[config.mk]
export PLATFORM = asap7
export DESIGN_NAME = ga_result_reader
export DESIGN_NICKNAME = d
export VERILOG_FILES = /design/src/rtl/ga_result_reader.sv
export SDC_FILE = /design/constraint.sdc
export NUM_CORES = 1
export LEC_CHECK = 0
export BUFFER_PORTS_ARGS = -buffer_cell BUFx2_ASAP7_75t_R
export CAP_MARGIN = 20
export CORE_MARGIN = 1.2
export CORE_UTILIZATION = 40
export CORNER = TC
export DETAILED_ROUTE_END_ITERATION = 7
export PLACE_DENSITY = 0.63
export SYNTH_ARGS = -nofsm -noshare
export SYNTH_HDL_FRONTEND = slang
export SYNTH_SLANG_ARGS = --single-unit
[constraint.sdc]
# times in ps, capacitances in fF
create_clock -name clk -period 490 [get_ports clk]
set_clock_uncertainty 10 [all_clocks]
set_input_delay 24.5 -clock clk [delete_from_list [all_inputs] [get_ports clk]]
set_output_delay 24.5 -clock clk [all_outputs]
set_load 2 [all_outputs]
[src/rtl/ga_result_reader.sv]
// rtl/ga_result_reader.sv - snapshots ga_top results on done and streams them as a checksummed byte frame
module ga_result_reader #(
  parameter int          CHROMOSOME_WIDTH = 16,
  parameter int          FITNESS_WIDTH    = 14,
  parameter logic [7:0]  HEADER_BYTE      = 8'hA5
) (
  input  logic                        clk,
  input  logic                        rst,
  input  logic                        enable,
  input  logic                        done,
  input  logic                        perfect_found,
  input  logic [CHROMOSOME_WIDTH-1:0] best_chromosome,
  input  logic [FITNESS_WIDTH-1:0]    best_fitness,
  input  logic [31:0]                 iteration_count,
  input  logic [31:0]                 crossovers_to_perfect,
  output logic [7:0]                  tx_data,
  output logic                        tx_valid,
  input  logic                        tx_ready,
  output logic                        tx_last,
  output logic                        busy,
  output logic [15:0]                 frames_sent,
  output logic [7:0]                  drop_count
);

  localparam int CB        = (CHROMOSOME_WIDTH + 7) / 8;
  localparam int FB        = (FITNESS_WIDTH + 7) / 8;
  localparam int NUM_BYTES = 2 + CB + FB + 4 + 4 + 1;
  localparam int IDX_W     = $clog2(NUM_BYTES);
  localparam int SNAP_W    = 1 + CHROMOSOME_WIDTH + FITNESS_WIDTH + 64;
  localparam int FRAME_W   = (NUM_BYTES - 1) * 8;
  localparam logic [IDX_W-1:0] LAST_IDX = IDX_W'(NUM_BYTES - 1);

  typedef enum logic {S_IDLE, S_SEND} state_t;

  state_t              state_q, state_d;
  logic [SNAP_W-1:0]   active_q, active_d;
  logic [SNAP_W-1:0]   pend_snap_q, pend_snap_d;
  logic                pending_q, pending_d;
  logic [IDX_W-1:0]    byte_idx_q, byte_idx_d;
  logic [7:0]          csum_q, csum_d;
  logic                done_d_q, done_d_d;
  logic [15:0]         frames_q, frames_d;
  logic [7:0]          drop_q, drop_d;

  logic                trigger;
  logic                accept;
  logic                last_accept;
  logic [SNAP_W-1:0]   snap;
  logic [CB*8-1:0]     chr_ext;
  logic [FB*8-1:0]     fit_ext;
  logic [FRAME_W-1:0]  frame_vec;

  assign snap        = {perfect_found, best_chromosome, best_fitness, iteration_count, crossovers_to_perfect};
  assign trigger     = enable && done && !done_d_q;
  assign accept      = tx_valid && tx_ready;
  assign last_accept = accept && (byte_idx_q == LAST_IDX);

  // State and datapath registers; reset abandons any frame in flight
  always_ff @(posedge clk or negedge rst) begin
    if (!rst) begin
      state_q     <= S_IDLE;
      active_q    <= '0;
      pend_snap_q <= '0;
      pending_q   <= 1'b0;
      byte_idx_q  <= '0;
      csum_q      <= 8'h00;
      done_d_q    <= 1'b0;
      frames_q    <= 16'h0000;
      drop_q      <= 8'h00;
    end else begin
      state_q     <= state_d;
      active_q    <= active_d;
      pend_snap_q <= pend_snap_d;
      pending_q   <= pending_d;
      byte_idx_q  <= byte_idx_d;
      csum_q      <= csum_d;
      done_d_q    <= done_d_d;
      frames_q    <= frames_d;
      drop_q      <= drop_d;
    end
  end

  // Next state: trigger handling, byte sequencing and pending-slot promotion
  always_comb begin
    state_d     = state_q;
    active_d    = active_q;
    pend_snap_d = pend_snap_q;
    pending_d   = pending_q;
    byte_idx_d  = byte_idx_q;
    csum_d      = csum_q;
    done_d_d    = done;
    frames_d    = frames_q;
    drop_d      = drop_q;

    case (state_q)
      S_IDLE: begin
        if (trigger) begin
          state_d    = S_SEND;
          active_d   = snap;
          byte_idx_d = '0;
          csum_d     = 8'h00;
        end
      end
      S_SEND: begin
        if (accept) begin
          csum_d     = csum_q ^ tx_data;
          byte_idx_d = byte_idx_q + IDX_W'(1);
        end
        if (last_accept) begin
          frames_d   = frames_q + 16'd1;
          byte_idx_d = '0;
          csum_d     = 8'h00;
          if (pending_q) begin
            // Pending frame goes next; a coincident trigger refills the slot
            active_d = pend_snap_q;
            if (trigger) begin
              pend_snap_d = snap;
            end else begin
              pending_d = 1'b0;
            end
          end else if (trigger) begin
            active_d = snap;
          end else begin
            state_d = S_IDLE;
          end
        end else if (trigger) begin
          pend_snap_d = snap;
          pending_d   = 1'b1;
          if (pending_q && (drop_q != 8'hFF)) begin
            drop_d = drop_q + 8'd1;
          end
        end
      end
      default: state_d = S_IDLE;
    endcase
  end

  // Outputs: frame byte selection from the active snapshot, status flags
  always_comb begin
    chr_ext = '0;
    chr_ext[CHROMOSOME_WIDTH-1:0] = active_q[64+FITNESS_WIDTH +: CHROMOSOME_WIDTH];
    fit_ext = '0;
    fit_ext[FITNESS_WIDTH-1:0] = active_q[64 +: FITNESS_WIDTH];
    frame_vec = {HEADER_BYTE, 7'b0, active_q[SNAP_W-1], chr_ext, fit_ext, active_q[63:0]};

    tx_valid = (state_q == S_SEND);
    tx_data  = 8'h00;
    if (tx_valid) begin
      if (byte_idx_q == LAST_IDX) begin
        tx_data = csum_q;
      end else begin
        for (int i = 0; i < NUM_BYTES - 1; i++) begin
          if (byte_idx_q == IDX_W'(i)) begin
            tx_data = frame_vec[FRAME_W-1-8*i -: 8];
          end
        end
      end
    end
    tx_last     = tx_valid && (byte_idx_q == LAST_IDX);
    busy        = (state_q == S_SEND) || pending_q;
    frames_sent = frames_q;
    drop_count  = drop_q;
  end

endmodule

==> results of run 1 <==
==> state kept, by name (all words and copies together) (netlist names) <==
| register | flops |
|---|---|
| tx_valid | 1 |
| drop_count | 8 |
| active_q | 95 |
| pending_q | 1 |
| frames_sent | 16 |
| byte_idx_q | 4 |
| done_d_q | 1 |
| csum_q | 8 |
| pend_snap_q | 95 |
==> metrics by stage <==
| step | cell area, um^2 | hold WS, ps | utilization [%] |
|---|---|---|---|
| floorplan | 179 | -6.66 | - |
| global placement | 191 | 24.1 | 45.9 |
| detailed placement | 191 | 23.8 | 45.9 |
| CTS | 221 | -51.7 | 53.2 |
| global route | 233 | -0.179 | 56.1 |
| finish | 233 | 5.37 | 56.1 |
==> critical path, cell delays in order, from the launching register on <==
cell	delay [ps]
DFFASRHQNx1	77
BUFx4f	42
OR4x2	65
OA222x2	35
OA21x2	17
OA211x2	43
OA21x2	23
NOR2x1	10
BUFx2	22
==> cell usage after synthesis (11+ instances only) <==
| master | n | area, um^2 |
|---|---|---|
| AND2x2 | 24 | 2.10 |
| AO21x1 | 125 | 10.9 |
| AO22x1 | 98 | 12.9 |
| AOI22x1 | 95 | 13.9 |
| BUFx2 | 79 | 5.76 |
| DFFASRHQNx1 | 229 | 86.8 |
| INVx1 | 127 | 5.55 |
| NAND2x1 | 19 | 1.66 |
| NOR2x1 | 108 | 9.45 |
| OA21x2 | 18 | 1.84 |
| OA222x2 | 12 | 2.10 |
| OAI21x1 | 11 | 1.28 |
| OR2x2 | 13 | 1.14 |
| OR3x1 | 22 | 1.92 |
| OR4x1 | 19 | 1.94 |
| XNOR2x2 | 20 | 3.21 |
==> layer usage <==
layer  wire [um]  vias to the layer above  global-route usage [%]
M7             0                        -                       0
M6             0                        0                       0
M5           122                        0                    1.77
M4           362                      107                    1.98
M3          2050                      769                    17.7
M2          1720                     7719                    23.7
M1             -                     5168                       -
==> cells in the final DEF (no fill, tap or decap), types with 2 or more instances in the layout <==
cell | netlist | layout
OA22x2 | 9 | 9
AND3x1 | 5 | 5
NOR2x1 | 108 | 108
OAI21x1 | 11 | 11
OAI22x1 | 3 | 3
BUFx6f | 1 | 9
AND2x2 | 24 | 24
OR4x1 | 19 | 18
OA33x2 | 4 | 4
XOR2x2 | 2 | 2
OA21x2 | 18 | 18
NAND2x2 | 0 | 2
XNOR2x2 | 20 | 20
BUFx24 | 0 | 2
OR3x1 | 22 | 22
OR2x2 | 13 | 13
OR5x1 | 4 | 4
AOI22x1 | 95 | 95
BUFx4 | 0 | 3
AND4x1 | 4 | 4
AO22x1 | 98 | 98
BUFx10 | 0 | 2
AO21x1 | 125 | 124
AOI21x1 | 3 | 3
DFFASRHQNx1 | 229 | 229
BUFx2 | 79 | 608
TIEHIx1 | 1 | 229
NAND2x1 | 19 | 17
BUFx3 | 1 | 20
OA222x2 | 12 | 12
AO221x1 | 2 | 2
OA211x2 | 8 | 8
BUFx8 | 0 | 33
INVx1 | 127 | 127
INVx2 | 2 | 2
BUFx4f | 0 | 2
==> worst max path at each step <==
stage	endpoint	slack (ps)
after floorplan	frames_sent[15]$_DFFE_PN0P_	111
after global placement	pend_snap_q[8]$_DFFE_PN0P_	75
after detailed placement	frames_sent[15]$_DFFE_PN0P_	79
after CTS	tx_data[3]	0.8
after global routing	tx_data[3]	0.9
final	tx_data[3]	17
==> kinds of logic (layout without fill, tap and decap cells) <==
| logic type | count (synthesis) | after routing |
|---|---|---|
| and+or+nand+nor | 221 | 221 |
| xor gates and xnor gates | 22 | 22 |
| buffers and inverters | 210 | 810 |
| DFF | 229 | 229 |
| other | 1 | 229 |
| AOI/OAI and AO/OA | 391 | 391 |
==> where the power goes <==
part	leakage [nW]	total, mW	internal (mW)	switching, mW
Combinational	109	0.944	0.500	0.445
Sequential	41.5	0.923	0.764	0.158
Clock	9.01	0.452	0.257	0.195
==> area by class of cell <==
class / count / area (um^2) / area share [%]
clock inverter: 1 / 0.102 / 0.0438
multi-input combinational: 634 / 70.9 / 30.4
tie: 229 / 10.0 / 4.30
clock buffer: 48 / 6.85 / 2.94
sequential: 229 / 86.8 / 37.3
tap: 150 / 4.37 / 1.88
timing repair buffer: 632 / 48.2 / 20.7
inverter: 129 / 5.67 / 2.43
==> repair_timing <==
action / in CTS / in global routing
endpoints found under the hold margin: 311 / 172
setup buffers: 1 / 2
pin swaps: 0 / 0
setup endpoints to repair: 1 / 4
hold buffers: 318 / 145
==> metrics.yaml, run 1 <==
status: "finished clean"
design.core.area_um2: 416
cp_max_fo: 18
cts_tree: "built"
clockBufferDepth: 3
worstRegToRegCells: 9
hpwl_mm: 2.77
hold_start: "best_chromosome[8]"
max_freq_ghz: 2.11
ir_drop_uv: 4380
grt_pass1_vias: 12023
finalPower_mw: 2.32
h-tree-depth: 1
path_clk_slew_ps: 16
finalWorstSetupSlack_ps: 17.1
dp_cells: 1535
clkSinkCount: 229
place.port_buffers: 134
endpoint_kind: "output port"
r2r-end: "pend_snap_q[74]$_DFFE_PN0P_"
drt-initial-drc-count: 374
synthDistinctLibCells: 36
tightestPinTransition_ps: 227
worstSkewPairLatency_ps: 100
avgRoutedWirePerCell_um: 2.08
holdPathEnd: "pend_snap_q[86]$_DFFE_PN0P_"
synth_cells: 1074
ys.flop_type: "DFFASRHQNx1"
drv_slew: 0
finalWeightedCongestion: 0.575
start_util_pct: 40.7
synth_area_um2: 169
path_class: "reg -> out"
r2r_slack_ps: 63
finalHoldViolations: 0
synth_compound_area_share_pct: 27.9
r2r_start: "byte_idx_q[0]$_DFFE_PN0P_"
synth_comb_area_leader: "compound AO/OA/AOI/OAI gates"
synth-seq-cells: 229
ant_nets: 0
grt_max_degree: 113
syn2layout_area_growth_pct: 37.6
yosys.area_share.simple_pct: 11.8
finalSetupTns_ps: 0
dieArea_um2: 528
post_layout_nonfiller_instances: 2052
post-place-ws_ps: 78.5
dr_total_vias: 13763
chipWidth_um: 23.0
cts-buffers-inserted: 29
p_per_area_nw_per_um2: 9960
min_path_type: "in -> reg"
critPathLaunchType: "flip-flop"
first_pass_iters: 4
grt_pass1_wl_mm: 6.46
finalCritPeriodShare_pct: 96.5
die_h_um: 23.0
drc: 0
antenna_cells: 0
fp-row-count: 75
fin_nets: 1984
async_flop_share_pct: 100
grt_usage_pct: 9.20
synth_fa_ha_area_share_pct: 0
slew_headroom_pct: 29.1
grt-ovfl-total: 0
rsz0062_at_grt: "false"
drive_above_1_share_pct: 42.0
p_leak_nw: 159
setup.worst_path.start: "byte_idx_q[2]$_DFFE_PN0P_"
ys_seq_area_share_pct: 51.3
required_ps: 456
yosys_warnings: 1
vias_per_cell: 6.71
ios: 135
synth_xor_area_share_pct: 2.08
synth_area_per_cell_um2: 0.158
finalSetupViolations: 0
hold_depth: 6
fillCellCount: 2154
wirelength_mm: 4.26
layout_min_cycle_time_ps: 473
maxCapViolCount: 0
worstPathArrival_ps: 438
cts_root_buffer: "BUFx4"
Note: power is estimated with default switching activity, not from simulation.
==> run 2: changes to the inputs <==
Settings changed: CORE_UTILIZATION 40 to 55, CTS_BUF_LIST set to BUFx4_ASAP7_75t_R BUFx8_ASAP7_75t_R, PLACE_DENSITY 0.63 to 0.8.
==> run 2 against run 1 <==
The flow now finishes with violations (negative hold slack). Routed wire length fell by 0.56%. Global-route usage rose by 2.8 points. Clock-buffer cell count fell by 3. Fmax fell by 1.3%. Utilization rose by 19 points. Flip-flop and latch count did not move. Final cell count fell by 4.0%. Register-to-register slack got worse by 24 ps. Highest routed layer unchanged. Die area fell by 25%. Via count rose by 1.9%. Design area fell by 2.6%. Critical path type unchanged. Non-clock buffer count fell by 61.
==> metrics.yaml, run 2 (synthesis results as in run 1) <==
ant_nets: 0  # unchanged
drive_above_1_share_pct: 40.0  # -2.0 points
design.core.area_um2: 302  # -27%
min_path_type: "in -> async"
hpwl_mm: 2.51  # -9.4%
die_h_um: 19.9  # -13%
cts_tree: "built"
utilization_pct: 75.1  # +19 points
cts-buffers-inserted: 27  # -6.9%
grt_usage_pct: 12.0  # +2.8 points
multi_input_area_um2: 70.8  # -0.16%
drt-initial-drc-count: 409  # +9.4%
finalWeightedCongestion: 0.561  # -2.4%
fin_nets: 1921  # -3.2%
clockBufferDepth: 3  # unchanged
tightestPinTransition_ps: 221  # -6.03 ps
maxCapViolCount: 0  # unchanged
path_class: "reg -> out"
grt_max_degree: 99  # -12%
status: "complete, but fails checks"
worstPathArrival_ps: 445  # +6 ps
grt_pass1_vias: 12340  # +2.6%
dr_wl_m3_mm: 2.24  # +8.9%
clkSinkCount: 229  # unchanged
finalSetupTns_ps: 0  # unchanged
worstSkewPairLatency_ps: 102  # about the same
required_ps: 456  # about the same
ios: 135  # unchanged
endpoint_kind: "output port"
start_util_pct: 56.0  # +15 points
first_pass_iters: 4  # unchanged
slew_headroom_pct: 31.0  # +1.9 points
dp_cells: 1505  # -2.0%
ir_drop_uv: 3630  # -17%
place.port_buffers: 134  # unchanged
post_layout_nonfiller_instances: 1969  # -4.0%
h-tree-depth: 1  # unchanged
critPathLaunchType: "flip-flop"
finalPower_mw: 2.32  # about the same
avgRoutedWirePerCell_um: 2.15  # +3.6%
worstRegToRegCells: 8  # -1
rsz0062_at_grt: "false"
fillCellCount: 1319  # -39%
layout_commonest_cell: "BUFx2"
syn2layout_area_growth_pct: 34.1
holdWs_ps: -0.856  # -6.23 ps
regArea_um2: 86.8  # unchanged
finalSetupViolations: 0  # unchanged
path_clk_slew_ps: 16  # about the same
drt-m2-wl_mm: 1.38  # -20%
fp-row-count: 64  # -15%
p_leak_nw: 153  # -4.2%
drv_slew: 0  # unchanged
chipWidth_um: 19.9  # -13%
violations: "negative hold slack"
wl_m4_um: 499  # +38%
layout_min_cycle_time_ps: 479  # +6.36 ps
grt_pass1_wl_mm: 6.28  # -2.8%
drc: 0  # unchanged
max_freq_ghz: 2.09  # -1.3%
grt-ovfl-total: 0  # unchanged
layout_common_cells: "BUFx2, DFFASRHQNx1, TIEHIx1"
vias_per_cell: 7.12  # +6.2%
cts_root_buffer: "BUFx4"
wirelength_mm: 4.24  # -0.56%
finalHoldViolations: 2  # +2
dieArea_um2: 398  # -25%
cp_max_fo: 15  # -3
antenna_cells: 0  # unchanged
dr_total_vias: 14023  # +1.9%
p_per_area_nw_per_um2: 10200  # +2.7%
finalCritPeriodShare_pct: 97.8  # +1.3 points
[run 2: cell types whose count changed in the layout (fill, tap and decap cells not counted), sizes merged]
cell / change
INV: +3
BUF: -64
[run 2: repair_timing]
item / in CTS / in global routing
hold buffers: 312 / 103
hold endpoints to repair: 303 / 168
setup buffers: 0 / 0
endpoints found under the setup margin: 0 / 5
[run 2: metal layers]
metal  vias up  share of wire [%]  global-route usage, %
M4         123                 12                   2.67
M2        7718                 33                   28.4
M7           -                  0                      0
M6           0                  0                      0
M1        5044                  -                      -
M5           0                2.8                   2.04
M3        1138                 53                   25.4
[run 2: power by group]
group          internal (mW)  switching (mW)  total [mW]  leakage [nW]
sequential             0.764           0.164       0.928          41.5
clock                  0.267           0.200       0.467          9.42
combinational          0.487           0.438       0.926           102
total                   1.52           0.802        2.32           153
[run 2: final cells by class]
type / count / area share [%]
flip-flops and latches: 229 / 38.2
multi-input cells: 634 / 31.2
inverters: 129 / 2.50
repair buffers: 571 / 18.9
clock buffers: 45 / 3.05
clock inverters: 4 / 0.109
well taps: 128 / 1.64
tie cells: 229 / 4.41
[run 2: final timing paths]
check                      slack (ps)                          end                      start
max                                11                   tx_data[6]  byte_idx_q[1]$_DFFE_PN0P_
min reg2reg                        46     active_q[19]$_DFFE_PN0P_   active_q[19]$_DFFE_PN0P_
min                              -0.9     active_q[25]$_DFFE_PN0P_                        rst
max in group asynchronous         393     active_q[45]$_DFFE_PN0P_                        rst
max reg2reg                        39  pend_snap_q[60]$_DFFE_PN0P_  byte_idx_q[0]$_DFFE_PN0P_
min in group clk                    3  pend_snap_q[37]$_DFFE_PN0P_         iteration_count[5]
[run 2: worst max-delay path: stages (launching register included)]
cell and delay (ps):
DFFASRHQNx1 77, BUFx6f 34, INVx1 17, BUFx3 33
OR4x1 46, OA222x2 36, AO221x1 33, AND2x2 26
NOR2x1 13, BUFx2 24
[run 2: stage by stage]
step	instance area, um^2	setup WS [ps]
after detailed placement	189	86.6
after CTS	219	2.77
after global routing	227	0.794
after floorplan	179	111
after global placement	189	87.5
final	227	10.8
==> run 3: changes to the inputs <==
Settings changed: ABC_AREA set to 1.
==> run 3 against run 2 <==
The flow finishes with violations (max-slew violations). Design area is 5.7% higher. First-iteration DRC count is 8.1% lower. Synthesized cell count is 24% higher. Flip-flop and latch count stayed put. Routed wire length is 0.61% higher. Total power is 17% higher. Final cell count is 14% higher. Die area is 7.1% higher. Synthesized area is 8.0% higher. Via count is 6.1% higher. Critical path type unchanged. Largest cell class unchanged. Register-to-register slack hardly changed.
==> metrics.yaml, run 3 <==
status: "complete, but fails checks"
violations: "max-slew violations"
post_dp_cell_area_um2: 202  # +6.6%
p_leak_nw: 166  # +8.6%
place.port_buffers: 134  # unchanged
finalSetupViolations: 0  # unchanged
yosysMostFrequentCell: "AO21x1"
synth_area_per_cell_um2: 0.137  # -13%
fillCellCount: 1415  # +7.3%
yosys.area_share.simple_pct: 22.5  # +11 points
drv_slew: 32  # +32
p_per_area_nw_per_um2: 11400  # +11%
synth_comb_area_leader: "simple AND/OR/NAND/NOR gates"
synth-seq-cells: 229  # unchanged
finalCritPeriodShare_pct: 97.4  # -0.38 points
tightestPinTransition_ps: 345  # +124 ps
post_layout_nonfiller_instances: 2241  # +14%
synth_top_cells_by_area: "DFFASRHQNx1, AO21x1, NOR2x1"
start_util_pct: 56.6  # +0.57 points
cts_tree: "built"
required_ps: 456  # about the same
crit_chain: "BUFx6f, INVx4, NAND2x1, NOR2x1, INVx1, OAI22x1, OR3x1, NOR2x1, NAND2x1, AO22x1, BUFx2"
synth_compound_area_share_pct: 20.0  # -8.0 points
path_buf_inv: 4  # unchanged
max_freq_ghz: 2.09  # +0.39%
regArea_um2: 86.8  # unchanged
worstPathArrival_ps: 443  # -2 ps
layout_commonest_cell: "BUFx2"
ant_nets: 0  # unchanged
drt-initial-drc-count: 376  # -8.1%
synth_top_cell_area_share_pct: 47.5  # -3.8 points
layout_min_cycle_time_ps: 477  # -1.87 ps
layout_common_cells: "BUFx2, AO21x1, NOR2x1"
slew_headroom_pct: -7.69  # -39 points
drc: 0  # unchanged
async_flop_share_pct: 100  # unchanged
path_class: "reg -> out"
maxCapViolCount: 0  # unchanged
cpMaxStageDelayCell: "DFFASRHQNx1"
hpwl_mm: 2.65  # +5.8%
critPathLaunchType: "flip-flop"
fin_nets: 2194  # +14%
grt_max_degree: 99  # unchanged
clkSinkCount: 229  # unchanged
fp-row-count: 66  # +3.1%
synth_fa_ha_area_share_pct: 0  # unchanged
ys.flop_type: "DFFASRHQNx1"
cp_max_fo: 5  # -10
worstSkewPairLatency_ps: 102  # about the same
dieArea_um2: 426  # +7.1%
cts_root_buffer: "BUFx4"
first_pass_iters: 4  # unchanged
die_h_um: 20.6  # +3.5%
drive_above_1_share_pct: 32.7  # -7.3 points
avgRoutedWirePerCell_um: 1.90  # -12%
yosys_warnings: 1  # unchanged
cts-buffers-inserted: 28  # +3.7%
antenna_cells: 0  # unchanged
dp_cells: 1774  # +18%
fin_area_um2: 240  # +5.7%
worstRegToRegCells: 13  # +5
chipWidth_um: 20.6  # +3.5%
min_path_type: "in -> reg"
wirelength_mm: 4.26  # +0.61%
syn2layout_area_growth_pct: 31.2
cp_top_family: "simple AND/OR/NAND/NOR gates"
clockBufferDepth: 3  # unchanged
rsz0062_at_grt: "false"
holdWs_ps: 2.76  # +3.62 ps
finalHoldViolations: 0  # -2
max_stage_delay_ps: 70  # -8 ps
ys_seq_area_share_pct: 47.5  # -3.8 points
synth_largest_area_cell: "DFFASRHQNx1"
finalSetupTns_ps: 0  # unchanged
grt_pass1_wl_mm: 6.65  # +5.8%
endpoint_kind: "output port"
finalWeightedCongestion: 0.573  # +2.0%
design.core.area_um2: 323  # +6.9%
synth_area_um2: 183  # +8.0%
dr_total_vias: 14872  # +6.1%
h-tree-depth: 1  # unchanged
grt-ovfl-total: 0  # unchanged
synthDistinctLibCells: 35  # -2.8%
hold_depth: 6
grt_usage_pct: 11.6  # -0.42 points
path_clk_slew_ps: 16  # about the same
synth_cells: 1333  # +24%
grt_pass1_vias: 13572  # +10%
multi_input_area_um2: 80.2  # +13%
ir_drop_uv: 6070  # +67%
synth_commonest_cells: "AO21x1, NOR2x1, DFFASRHQNx1"
cp_num_cells: 11  # +2
vias_per_cell: 6.64  # -6.8%
ios: 135  # unchanged
synth_xor_area_share_pct: 1.32  # -0.77 points
[run 3: layout make-up]
type	count	share of cell area [%]
tap	132	1.60
tie	229	4.18
multi-input combinational	850	33.5
timing repair buffer	581	18.5
clock buffer	45	2.86
inverter	175	3.26
sequential	229	36.2
[run 3: worst paths after layout]
check	start	to	slack, ps
max reg2reg	byte_idx_q[0]$_DFFE_PN0P_	pend_snap_q[81]$_DFFE_PN0P_	40
min	iteration_count[15]	pend_snap_q[47]$_DFFE_PN0P_	3
min in group asynchronous	rst	pend_snap_q[67]$_DFFE_PN0P_	11
max in group asynchronous	rst	frames_sent[8]$_DFFE_PN0P_	282
max	byte_idx_q[0]$_DFFE_PN0P_	tx_data[5]	13
min reg2reg	drop_count[7]$_DFFE_PN0P_	drop_count[7]$_DFFE_PN0P_	54
[run 3: tightest hold or removal path, cell delays in order]
cell and delay [ps]:
BUFx2 15, BUFx2 17, BUFx2 17, BUFx2 18, AO21x1 20, BUFx2 17
[run 3: metrics by stage]
step / utilization (%) / worst slack (ps) / total power [mW]
floorplan: - / 149 / 1.93
global placement: 62.4 / 66.3 / 2.12
detailed placement: 62.4 / 59.0 / 2.13
CTS: 73.1 / 18.4 / 2.70
global route: 74.2 / 4.92 / 2.81
finish: 74.2 / 12.6 / 2.73
[run 3: routing by layer]
metal / up-vias / track usage (%) / part of all wire, % / wire length (um)
M1: 5615 / - / - / -
M2: 7948 / 27.2 / 33 / 1420
M3: 1164 / 24.6 / 51 / 2170
M4: 145 / 2.22 / 12 / 516
M5: 0 / 2.34 / 3.6 / 153
M6: 0 / 0 / 0 / 0
M7: - / 0 / 0 / 0
[run 3: power breakdown]
part / leakage, nW / switching [mW] / internal [mW]
logic: 117 / 0.630 / 0.614
registers: 39.9 / 0.197 / 0.831
clock network: 9.07 / 0.192 / 0.262
total: 166 / 1.02 / 1.71
[run 3: kinds of logic after synthesis]
family | after synthesis
xor gates and xnor gates | 15
DFF | 229
buffers and inverters | 253
other | 1
AOI/OAI and AO/OA | 383
and+or+nand+nor | 452
[run 3: timing repair]
action,in CTS,in global routing
gates resized for setup,2,0
hold buffers,366,50
endpoints found under the setup margin,7,0
setup buffers,6,0
hold endpoints to repair,432,45
